File: config.mk
export PLATFORM = asap7
export DESIGN_NAME = vote_entry_fsm
export DESIGN_NICKNAME = d
export VERILOG_FILES = /design/src/rtl/vote_entry_fsm.sv
export SDC_FILE = /design/constraint.sdc
export NUM_CORES = 1
export LEC_CHECK = 0
export BUFFER_PORTS_ARGS = -buffer_cell BUFx2_ASAP7_75t_R
export CORE_UTILIZATION = 27
export CORNER = BC
export CTS_CLUSTER_SIZE = 40
export DETAILED_ROUTE_END_ITERATION = 10
export GPL_ROUTABILITY_DRIVEN = 0
export GPL_TIMING_DRIVEN = 0
export PLACE_DENSITY = 0.49
export SYNTH_ARGS = -nofsm -noshare
export SYNTH_HDL_FRONTEND = slang
export SYNTH_SLANG_ARGS = --single-unit
File: constraint.sdc
# times in ps, capacitances in fF
create_clock -name clock -period 400 [get_ports clock]
set_clock_uncertainty 15 [all_clocks]
set_input_delay 60 -clock clock [delete_from_list [all_inputs] [get_ports clock]]
set_output_delay 60 -clock clock [all_outputs]
set_load 10 [all_outputs]
File: src/rtl/vote_entry_fsm.sv
// Ballot-box voter entry controller.
// Synchronizes keypad and buttons, assembles a two-digit candidate code, holds it
// for review and, on confirm, issues exactly one classified count pulse plus a
// total pulse, followed by a lockout window that discards all button activity.
module vote_entry_fsm #(
    parameter int unsigned NUM_CAND    = 4,
    parameter int unsigned LOCK_CYCLES = 50000000
) (
    input  logic                clock,
    input  logic                reset,
    input  logic                session_open,
    input  logic [3:0]          key_digit,
    input  logic                key_press,
    input  logic                confirm_btn,
    input  logic                correct_btn,
    input  logic                blank_btn,
    output logic [NUM_CAND-1:0] vote_pulse,
    output logic                blank_pulse,
    output logic                null_pulse,
    output logic                total_pulse,
    output logic [3:0]          digit_hi,
    output logic [3:0]          digit_lo,
    output logic                show_hi,
    output logic                show_lo,
    output logic                is_blank,
    output logic                busy,
    output logic [2:0]          state
);

    // Lock counter holds LOCK_CYCLES-1 down to 0; code covers 00..99.
    localparam int unsigned CNT_W     = $clog2(LOCK_CYCLES);
    localparam int unsigned CODE_W    = 7;
    localparam int unsigned DIGIT_W   = 4;
    localparam int unsigned BTN_W     = 4;
    localparam int unsigned B_KEY     = 0;
    localparam int unsigned B_CONFIRM = 1;
    localparam int unsigned B_CORRECT = 2;
    localparam int unsigned B_BLANK   = 3;

    typedef enum logic [2:0] {
        ST_CLOSED = 3'd0,
        ST_IDLE   = 3'd1,
        ST_DIGIT1 = 3'd2,
        ST_REVIEW = 3'd3,
        ST_LOCK   = 3'd4
    } state_t;

    // Synchronizer and edge-detect storage.
    logic                 sess_s1;
    logic                 sess_s2;
    logic [BTN_W-1:0]     btn_s1;
    logic [BTN_W-1:0]     btn_s2;
    logic [BTN_W-1:0]     btn_prev;
    logic [DIGIT_W-1:0]   digit_s1;
    logic [DIGIT_W-1:0]   digit_s2;

    // Decoded single-cycle events and helpers.
    logic [BTN_W-1:0]     ev_c;
    logic                 digit_ok_c;
    logic [CODE_W-1:0]    code_c;

    // FSM register and next-state / next-output values.
    state_t               state_q;
    state_t               state_d;
    logic [CNT_W-1:0]     cnt_q;
    logic [CNT_W-1:0]     cnt_d;
    logic [NUM_CAND-1:0]  vote_d;
    logic                 blank_d;
    logic                 null_d;
    logic                 total_d;
    logic [DIGIT_W-1:0]   digit_hi_d;
    logic [DIGIT_W-1:0]   digit_lo_d;
    logic                 show_hi_d;
    logic                 show_lo_d;
    logic                 is_blank_d;
    logic                 busy_d;
    logic                 clear_entry;

    // Two-flop synchronizers for every asynchronous input, plus edge-detect history.
    always_ff @(posedge clock or posedge reset) begin
        if (reset) begin
            sess_s1  <= 1'b0;
            sess_s2  <= 1'b0;
            btn_s1   <= '0;
            btn_s2   <= '0;
            btn_prev <= '0;
            digit_s1 <= '0;
            digit_s2 <= '0;
        end else begin
            sess_s1  <= session_open;
            sess_s2  <= sess_s1;
            btn_s1   <= {blank_btn, correct_btn, confirm_btn, key_press};
            btn_s2   <= btn_s1;
            btn_prev <= btn_s2;
            digit_s1 <= key_digit;
            digit_s2 <= digit_s1;
        end
    end

    // Rising-edge events, digit validity and the two-digit code under review.
    assign ev_c       = btn_s2 & ~btn_prev;
    assign digit_ok_c = (digit_s2 <= 4'd9);
    assign code_c     = CODE_W'(digit_hi) * CODE_W'(10) + CODE_W'(digit_lo);

    // Next-state, next-output and lock counter decisions.
    always_comb begin
        state_d     = state_q;
        cnt_d       = cnt_q;
        vote_d      = '0;
        blank_d     = 1'b0;
        null_d      = 1'b0;
        total_d     = 1'b0;
        digit_hi_d  = digit_hi;
        digit_lo_d  = digit_lo;
        show_hi_d   = show_hi;
        show_lo_d   = show_lo;
        is_blank_d  = is_blank;
        clear_entry = 1'b0;

        if (!sess_s2) begin
            // Closing the session overrides everything, including a pending confirm.
            state_d     = ST_CLOSED;
            cnt_d       = '0;
            clear_entry = 1'b1;
        end else begin
            case (state_q)
                ST_CLOSED: begin
                    state_d     = ST_IDLE;
                    clear_entry = 1'b1;
                end
                ST_IDLE: begin
                    if (ev_c[B_BLANK]) begin
                        is_blank_d = 1'b1;
                        state_d    = ST_REVIEW;
                    end else if (ev_c[B_KEY] && digit_ok_c) begin
                        digit_hi_d = digit_s2;
                        show_hi_d  = 1'b1;
                        state_d    = ST_DIGIT1;
                    end
                end
                ST_DIGIT1: begin
                    if (ev_c[B_CORRECT]) begin
                        clear_entry = 1'b1;
                        state_d     = ST_IDLE;
                    end else if (ev_c[B_KEY] && digit_ok_c) begin
                        digit_lo_d = digit_s2;
                        show_lo_d  = 1'b1;
                        state_d    = ST_REVIEW;
                    end
                end
                ST_REVIEW: begin
                    if (ev_c[B_CORRECT]) begin
                        clear_entry = 1'b1;
                        state_d     = ST_IDLE;
                    end else if (ev_c[B_CONFIRM]) begin
                        // Classify: blank flag or code 00 is blank, 1..NUM_CAND a candidate.
                        if (is_blank || (code_c == '0)) begin
                            blank_d = 1'b1;
                        end else if (code_c > CODE_W'(NUM_CAND)) begin
                            null_d = 1'b1;
                        end else begin
                            for (int unsigned i = 0; i < NUM_CAND; i++) begin
                                if (code_c == CODE_W'(i + 1)) begin
                                    vote_d[i] = 1'b1;
                                end
                            end
                        end
                        total_d     = 1'b1;
                        clear_entry = 1'b1;
                        cnt_d       = CNT_W'(LOCK_CYCLES - 1);
                        state_d     = ST_LOCK;
                    end
                end
                ST_LOCK: begin
                    // Events are simply not looked at here, so nothing queues up.
                    if (cnt_q == '0) begin
                        state_d = ST_IDLE;
                    end else begin
                        cnt_d = cnt_q - CNT_W'(1);
                    end
                end
                default: begin
                    state_d     = ST_CLOSED;
                    cnt_d       = '0;
                    clear_entry = 1'b1;
                end
            endcase
        end

        if (clear_entry) begin
            digit_hi_d = '0;
            digit_lo_d = '0;
            show_hi_d  = 1'b0;
            show_lo_d  = 1'b0;
            is_blank_d = 1'b0;
        end

        busy_d = (state_d == ST_LOCK);
    end

    // State, lock counter and all registered outputs.
    always_ff @(posedge clock or posedge reset) begin
        if (reset) begin
            state_q     <= ST_CLOSED;
            cnt_q       <= '0;
            vote_pulse  <= '0;
            blank_pulse <= 1'b0;
            null_pulse  <= 1'b0;
            total_pulse <= 1'b0;
            digit_hi    <= '0;
            digit_lo    <= '0;
            show_hi     <= 1'b0;
            show_lo     <= 1'b0;
            is_blank    <= 1'b0;
            busy        <= 1'b0;
        end else begin
            state_q     <= state_d;
            cnt_q       <= cnt_d;
            vote_pulse  <= vote_d;
            blank_pulse <= blank_d;
            null_pulse  <= null_d;
            total_pulse <= total_d;
            digit_hi    <= digit_hi_d;
            digit_lo    <= digit_lo_d;
            show_hi     <= show_hi_d;
            show_lo     <= show_lo_d;
            is_blank    <= is_blank_d;
            busy        <= busy_d;
        end
    end

    assign state = state_q;

endmodule

==> flow_metrics.tcl, run 1 <==
set metrics [dict create \
    firstDrtPassIters 4 \
    grt_usage_pct 5.57 \
    io_pins 33 \
    rows 52 \
    critPathCaptureType "register" \
    hold_start "correct_btn" \
    crit_start "cnt_q[3]" \
    wl_per_cell_um 1.91 \
    synthCells 379 \
    cts_max_path_buffers 2 \
    cts.root.buffer_cell "BUFx4" \
    route.detailed.drc 0 \
    final_hold_viol_count 0 \
    routed_wl_mm 1.16 \
    worstMarginPinSlew_ps 139 \
    postCtsSetupRepairBufs 0 \
    ys_seq_elements 69 \
    finalSetupViolCount 0 \
    ant_nets 0 \
    p_per_area_nw_per_um2 7450 \
    critPathLaunchType "register" \
    crit_fanout 10 \
    grt_pass1_wl_mm 1.84 \
    ys_warn_count 1 \
    finalCritPeriodShare_pct 68.7 \
    ctsHoldBuffers 9 \
    fin_nets 512 \
    worstPathArrival_ps 292 \
    status "completed" \
    io_buffer_count 32 \
    grt_max_degree 37 \
    worst-setup-path-type "reg2reg" \
    min_period_ps 275 \
    drv_cap 0 \
    fin_total_pwr_uw 489 \
    synthesis.area_um2 54.7 \
    max_slew_margin_pct 56.4 \
    cts_resized 0 \
    core_area_um2 199 \
    synth_area_leaders "DFFASRHQNx1 48%, INVx1 5.1%, AND4x1 4.7%" \
    tritoncts "done" \
    synth_top_area_share_pct 47.8 \
    first_global_vias 3578 \
    layout-drive-gt1-share_pct 24.6 \
    vias_per_cell 6.43 \
    insertion_delay_ps 48 \
    cts_buffers 9 \
    dieHeight_um 16.2 \
    via_count 3909 \
    hold_path.class "in2reg" \
    ys_seq_area_share_pct 47.8 \
    grt_overflow_total 0 \
    start_util_pct 27.4 \
    clk_pin_slew_worst_paths_ps 17 \
    ys_types 35 \
    syn_avg_cell_area_um2 0.144 \
    worstPathRequired_ps 417 \
    cts_sinks 69 \
    fin_setup_tns_ps 0 \
    p_leak_uw 0.0319 \
    rr_startpoint "cnt_q[3]" \
    async_reset_ff_share_pct 100 \
    drt-initial-drc-count 100 \
    n_antenna_cell 0 \
    yosysTopAreaCell "DFFASRHQNx1" \
    max_freq_mhz 3640 \
    ys.flop_type "DFFASRHQNx1" \
    ir_drop_v 0.00240 \
    htreeDepth 3 \
    die-area_um2 264 \
    syn_to_final_growth_pct 20.0 \
    slew_viol_final 0 \
    dp_hpwl_um 819 \
    die_x_um 16.2 \
    rsz0062_at_grt "no" \
]
-- cell type report --
cell class	count	area [um2]
well taps	104	3.03
fillers	983	134
flip-flops and latches	69	26.2
multi-input cells	223	23.8
clock buffers	12	1.34
plain buffers	22	1.91
repair buffers	42	3.31
clock inverters	3	0.248
tie cells	69	3.02
inverters	64	2.81
-- per-stage QoR --
step           worst slack, ps  cell area [um2]  util (%)  instances  hold slack [ps]
2_1_floorplan              147             57.7         -        447             15.8
3_3_place_gp               133             63.1      31.6        583             16.0
3_5_place_dp               133             63.4      31.8        584             16.1
4_1_cts                    128             65.7      32.9        608             4.41
5_1_grt                    119             65.7      32.9        608             2.72
6_report                   125             65.7      32.9        608             6.61
-- state kept, by name (all words and copies together) (netlist names) --
| signal | cells |
|---|---|
| digit_lo | 4 |
| show_lo | 1 |
| null_pulse | 1 |
| digit_hi | 4 |
| btn_s2 | 4 |
| digit_s1 | 4 |
| total_pulse | 1 |
| show_hi | 1 |
| is_blank | 1 |
| busy | 1 |
| sess_s1 | 1 |
| sess_s2 | 1 |
| blank_pulse | 1 |
| cnt_q | 26 |
| state | 2 |
| vote_pulse | 4 |
| digit_s2 | 4 |
| btn_prev | 4 |
| btn_s1 | 4 |
-- critical path, cell delays in order, from the launching register on --
cell	delay [ps]
DFFASRHQNx1	56
AND5x1	41
AND4x1	27
BUFx6f	16
AND5x2	39
NOR2x2	22
BUFx6f	23
AOI22x1	13
-- metal layers --
metal  wire (um)  part of all wire [%]  GRT usage [%]  vias up
M1             -                     -              -     1485
M2           480                    41           12.1     2261
M3           580                    50           11.4      139
M4            75                   6.5           2.26       24
M5            22                   1.9           1.33        0
M6             0                     0              0        0
M7             0                     0              0        -
-- cell families (layout without fill, tap and decap cells) --
family,after synthesis,count (layout),share of synthesized area [%]
compound gates,84,84,18.3
xor+xnor,4,4,1.17
flops,69,69,47.8
fa+ha+maj,1,1,0.373
other cells,1,69,0.0799
buf+inv,86,143,8.60
simple gates,134,134,23.7
-- cell usage in the layout, fill, tap and decap left out, types with 7 or more instances in the layout --
cell type / n
BUFx4: 9
AND4x1: 25
AND3x1: 15
NAND2x1: 9
AOI21x1: 12
DFFASRHQNx1: 69
OR3x1: 23
TIEHIx1: 69
AO21x1: 22
NOR2x1: 22
AOI22x1: 9
AOI211x1: 9
BUFx2: 59
OA21x2: 11
AND5x1: 9
AND2x2: 17
AO32x1: 7
INVx1: 63
-- power by group --
part,internal [uW],switching [uW],leakage [uW]
combinational,47.9,73.1,0.0233
clock,83.4,93.3,0.00121
sequential,181,10.6,0.00739
-- final timing paths --
check	end	slack [ps]	cells after the start
worst max-delay path	cnt_q[1]	125	7
worst min-delay path	btn_s1[2]	7	2
worst max register to register	cnt_q[1]	125	7
worst min register to register	btn_s2[3]	15	1
max in group asynchronous	btn_s1[1]	276	3
min in group asynchronous	digit_s2[1]	19	2
-- synth_stat cells, drive strengths merged, types with 7 or more instances --
| cell type | number |
|---|---|
| AND3 | 15 |
| AOI211 | 9 |
| AND4 | 26 |
| AO21 | 22 |
| AO32 | 7 |
| AND5 | 10 |
| DFFASRHQN | 69 |
| AOI22 | 9 |
| OA21 | 11 |
| NOR2 | 23 |
| NAND2 | 9 |
| AND2 | 17 |
| OR3 | 23 |
| BUF | 22 |
| AOI21 | 12 |
| INV | 64 |
No activity file was read; power rests on OpenSTA's default activity.
==> run 2: changes to the inputs <==
- PLACE_DENSITY: 0.49 -> 0.51
- clock period: 400 -> 250 ps (I/O delays scaled with it)
==> flow_metrics.tcl, run 2 (synthesis results as in run 1) <==
set metrics [dict create \
    status "completed" \
    via_count 4113 \
    grt_pass1_wl_mm 1.89 \
    first_global_vias 3820 \
    drv_cap 0 \
    fin_nets 549 \
    max_freq_mhz 4010 \
    n_fill_cell 1001 \
    wl_m3_um 616 \
    critPathSlowestCell "DFFASRHQNx1" \
    top_layer "M5" \
    critPathBufInv 1 \
    crit_fanout 6 \
    cts_buffers 9 \
    post-place-ws_ps -12.4 \
    clk_pin_slew_worst_paths_ps 20 \
    ir_drop_v 0.00297 \
    whs_ps 5.37 \
    rows 52 \
    rsz0062_at_grt "yes" \
    fin_cells 646 \
    netSwitchingFraction_pct 38.3 \
    rrSetupSlack_ps 0.8 \
    route.detailed.drc 0 \
    ant_nets 0 \
    core_area_um2 199 \
    io_buffer_count 32 \
    max_slew_margin_pct 63.7 \
    hold-path-cell-count 4 \
    dieHeight_um 16.2 \
    r2r-end "cnt_q[9]" \
    tritoncts "done" \
    rr_startpoint "cnt_q[21]" \
    drt-m2-wl_um 458 \
    finalSetupViolCount 0 \
    hold_path.class "in2reg" \
    grt_overflow_total 0 \
    syn_to_final_growth_pct 26.5 \
    routed_wl_mm 1.19 \
    htreeDepth 3 \
    grt_usage_pct 5.69 \
    worst-setup-path-type "reg2reg" \
    critPathLaunchType "register" \
    worstPathCellList "AND4x2 -> AND4x2 -> AND5x2 -> BUFx6f -> OR2x2 -> AO221x2" \
    p_int_uw 503 \
    worstPathRequired_ps 271 \
    p_leak_uw 0.0351 \
    seq_power_share_pct 37.1 \
    regMostFlops "cnt_q" \
    die_x_um 16.2 \
    io_pins 33 \
    cts_sinks 69 \
    wl_per_cell_um 1.84 \
    vias_per_cell 6.37 \
    fin_total_pwr_uw 816 \
    dp_hpwl_um 828 \
    largest_register_ffs 26 \
    hold_start "correct_btn" \
    layout_commonest_cell "BUFx2" \
    pwr-share-comb_pct 26.9 \
    critPathCaptureType "register" \
    n_antenna_cell 0 \
    placed_cells 584 \
    layout-drive-gt1-share_pct 30.8 \
    setup_slack_ps 0.757 \
    layout_common_cells "74 x BUFx2, 69 x DFFASRHQNx1, 69 x TIEHIx1" \
    final_hold_viol_count 0 \
    r2r_cells 6 \
    whs_endpoint "btn_s1[2]" \
    slew_viol_final 0 \
    switchingPower_uw 313 \
    worstMarginPinSlew_ps 116 \
    insertion_delay_ps 49 \
    p_per_area_nw_per_um2 11800 \
    start_util_pct 27.4 \
    finalCritPeriodShare_pct 99.7 \
    crit_top_cell "AND4x2" \
    fin_util_pct 34.7 \
    cp_top_family "simple AND/OR/NAND/NOR gates" \
    cts_max_path_buffers 2 \
    cpPeakStageDelay_ps 48 \
    die-area_um2 264 \
    firstDrtPassIters 4 \
    clkPwrFrac_pct 36.0 \
    grt_max_degree 38 \
    cts.root.buffer_cell "BUFx4" \
    routed-wl-m4_um 91 \
    min_period_ps 249 \
    worstPathArrival_ps 270 \
    drt-initial-drc-count 89 \
]
run 2: layout make-up:
type / instances / area (um2) / area share, %
clock inverters: 6 / 0.758 / 1.10
well taps: 104 / 3.03 / 4.38
inverters: 64 / 2.84 / 4.11
multi-input cells: 223 / 24.0 / 34.7
repair buffers: 79 / 6.27 / 9.06
clock buffers: 10 / 1.09 / 1.58
flip-flops and latches: 69 / 26.2 / 37.8
plain buffers: 22 / 2.01 / 2.91
tie cells: 69 / 3.02 / 4.36
run 2: power groups by stage:
stage	Clock (uW)	Combinational [uW]	Sequential [uW]
after floorplan	0	164	312
after global placement	0	187	314
after detailed placement	0	190	313
after CTS	301	207	303
after global routing	315	229	303
final	294	220	303
run 2: worst register-to-register path: stages, from the launching register on:
cell and delay (ps):
DFFASRHQNx1 48, AND4x2 36, AND4x2 37, AND5x2 42
BUFx6f 20, OR2x2 15, AO221x2 23
run 2: metal layers:
layer / global-route usage [%] / vias up
M3: 11.8 / 187
M1: - / 1560
M5: 1.29 / 0
M4: 2.27 / 27
M6: 0 / 0
M2: 12.3 / 2339
M7: 0 / -
run 2: worst max-delay path by stage:
stage / startpoint / end / slack, ps / cells after the start
2_1_floorplan: cnt_q[19] / cnt_q[9] / 4 / 6
3_3_place_gp: cnt_q[19] / cnt_q[9] / -13 / 6
3_5_place_dp: cnt_q[19] / cnt_q[9] / -12 / 6
4_1_cts: cnt_q[4] / cnt_q[9] / 0.02 / 7
5_1_grt: cnt_q[21] / cnt_q[9] / -2 / 6
6_report: cnt_q[21] / cnt_q[9] / 0.8 / 6
run 2: through the flow:
step           TNS, ps  instance area, um2
2_1_floorplan        0                57.7
3_3_place_gp      -201                63.1
3_5_place_dp      -174                63.4
4_1_cts              0                68.2
5_1_grt          -1.68                69.2
6_report             0                69.2
run 2: what timing repair did:
item | CTS | global route
hold endpoints to repair | 30 | 0
gates cloned | 1 | 0
setup endpoints to repair | 25 | 16
hold buffers | 28 | 0
setup buffers | 8 | 9
gates resized for setup | 4 | 6
pin swaps | 1 | 2
==> run 3: changes to the inputs <==
- CORE_UTILIZATION: 27 -> 41
- PLACE_DENSITY: 0.51 -> 0.67
==> flow_metrics.tcl, run 3 (synthesis results as in run 1) <==
set metrics [dict create \
    worstPathArrival_ps 267 \
    crit_fanout 6 \
    finalSetupViolCount 0 \
    min_period_ps 249 \
    firstDrtPassIters 3 \
    worst-setup-path-type "reg2reg" \
    first_global_vias 3670 \
    cts_max_path_buffers 2 \
    vias_per_cell 6.50 \
    clk_pin_slew_worst_paths_ps 19 \
    worstPathRequired_ps 268 \
    grt_pass1_wl_mm 1.74 \
    drv_cap 0 \
    p_per_area_nw_per_um2 11700 \
    hold_path.class "in2async" \
    layout_commonest_cell "BUFx2" \
    insertion_delay_ps 48 \
    clkPwrFrac_pct 35.3 \
    fin_util_pct 52.5 \
    critPathSlowestCell "DFFASRHQNx1" \
    worstPathCellList "AND4x2 -> AND4x2 -> AND5x2 -> BUFx6f -> OR2x2 -> AO221x2" \
    routed-wl-m4_um 105 \
    die_x_um 13.6 \
    io_pins 33 \
    layout_common_cells "76 x BUFx2, 69 x DFFASRHQNx1, 69 x TIEHIx1" \
    max_freq_mhz 4010 \
    routed_wl_mm 1.06 \
    layout-drive-gt1-share_pct 30.6 \
    seqCellArea_um2 26.2 \
    crit_top_cell "AND4x2" \
    seq_power_share_pct 37.8 \
    cpPeakStageDelay_ps 49 \
    wl_m3_um 540 \
    cts_buffers 9 \
    finalCritPeriodShare_pct 99.7 \
    die-area_um2 184 \
    io_buffer_count 32 \
    via_count 4053 \
    cts.root.buffer_cell "BUFx4" \
    slew_viol_final 0 \
    pwr-share-comb_pct 27.0 \
    netSwitchingFraction_pct 39.1 \
    fin_nets 547 \
    ir_drop_v 0.00403 \
    rows 42 \
    final_area_um2 68.5 \
    drt-initial-drc-count 119 \
    wl_per_cell_um 1.70 \
    critPathLaunchType "register" \
    whs_ps 1.04 \
    grt_overflow_total 0 \
    n_fill_cell 670 \
    switchingPower_uw 314 \
    largest_register_ffs 26 \
    status "completed" \
    drt-m2-wl_um 391 \
    dp_hpwl_um 734 \
    ant_nets 0 \
    dieHeight_um 13.6 \
    fin_setup_tns_ps 0 \
    route.detailed.drc 0 \
    place_area_um2 62.8 \
    tritoncts "done" \
    final_hold_viol_count 0 \
    critPathCaptureType "register" \
    worstMarginPinSlew_ps 95.9 \
    htreeDepth 3 \
    max_slew_margin_pct 70.0 \
    regMostFlops "cnt_q" \
    start_util_pct 42.0 \
    p_leak_uw 0.0347 \
    p_int_uw 489 \
    cts_sinks 69 \
    syn_to_final_growth_pct 25.2 \
    grt_usage_pct 7.41 \
    grt_max_degree 43 \
    multiInputGateArea_um2 24.0 \
    n_antenna_cell 0 \
    core_area_um2 130 \
]
-- run 3: power groups by stage --
stage	clock (uW)	combinational, uW	sequential (uW)
finish	283	217	303
global route	300	225	304
CTS	288	202	305
detailed placement	0	188	313
global placement	0	184	314
floorplan	0	164	312
-- run 3: stage by stage --
stage | power [uW] | std cells | setup WS [ps]
floorplan | 476 | 447 | 3.80
global placement | 498 | 563 | -12.9
detailed placement | 501 | 564 | -13.7
CTS | 794 | 612 | -4.43
global route | 829 | 624 | -0.852
finish | 803 | 624 | 0.735
-- run 3: final timing paths --
check | slack (ps) | start | to | depth (start not counted)
max reg2reg | 0.7 | cnt_q[21] | cnt_q[9] | 6
min in group clock | 7 | confirm_btn | btn_s1[1] | 4
min | 1 | reset | cnt_q[3] | 3
max | 0.7 | cnt_q[21] | cnt_q[9] | 6
min reg2reg | 14 | btn_s1[1] | btn_s2[1] | 1
max in group asynchronous | 154 | reset | null_pulse | 4
-- run 3: metal layers --
layer	track usage [%]	part of all wire, %	up-vias
M1	-	-	1556
M2	16.8	37	2235
M3	15.0	51	227
M4	2.56	9.9	35
M5	1.89	2.2	0
M6	0	0	0
M7	0	0	-
-- run 3: layout make-up --
type / count / share of cell area (%)
flip-flops and latches: 69 / 38.2
plain buffers: 22 / 2.87
inverters: 64 / 4.15
clock buffers: 9 / 1.34
well taps: 84 / 3.57
clock inverters: 7 / 1.57
multi-input cells: 223 / 35.1
repair buffers: 77 / 8.87
tie cells: 69 / 4.40
-- run 3: worst max-delay path, delay by kind of cell, from the launching register on --
family,cells,cell delay [ps]
and+or+nand+nor,4,126
DFF,1,49
buffers and inverters,1,18
AOI/OAI and AO/OA,1,23
-- run 3: what timing repair did --
action | CTS | global route
gates resized for setup | 4 | 3
endpoints found under the hold margin | 36 | 0
gates cloned | 0 | 1
hold buffers | 28 | 0
endpoints found under the setup margin | 25 | 26
setup buffers | 4 | 11
pin swaps | 1 | 2
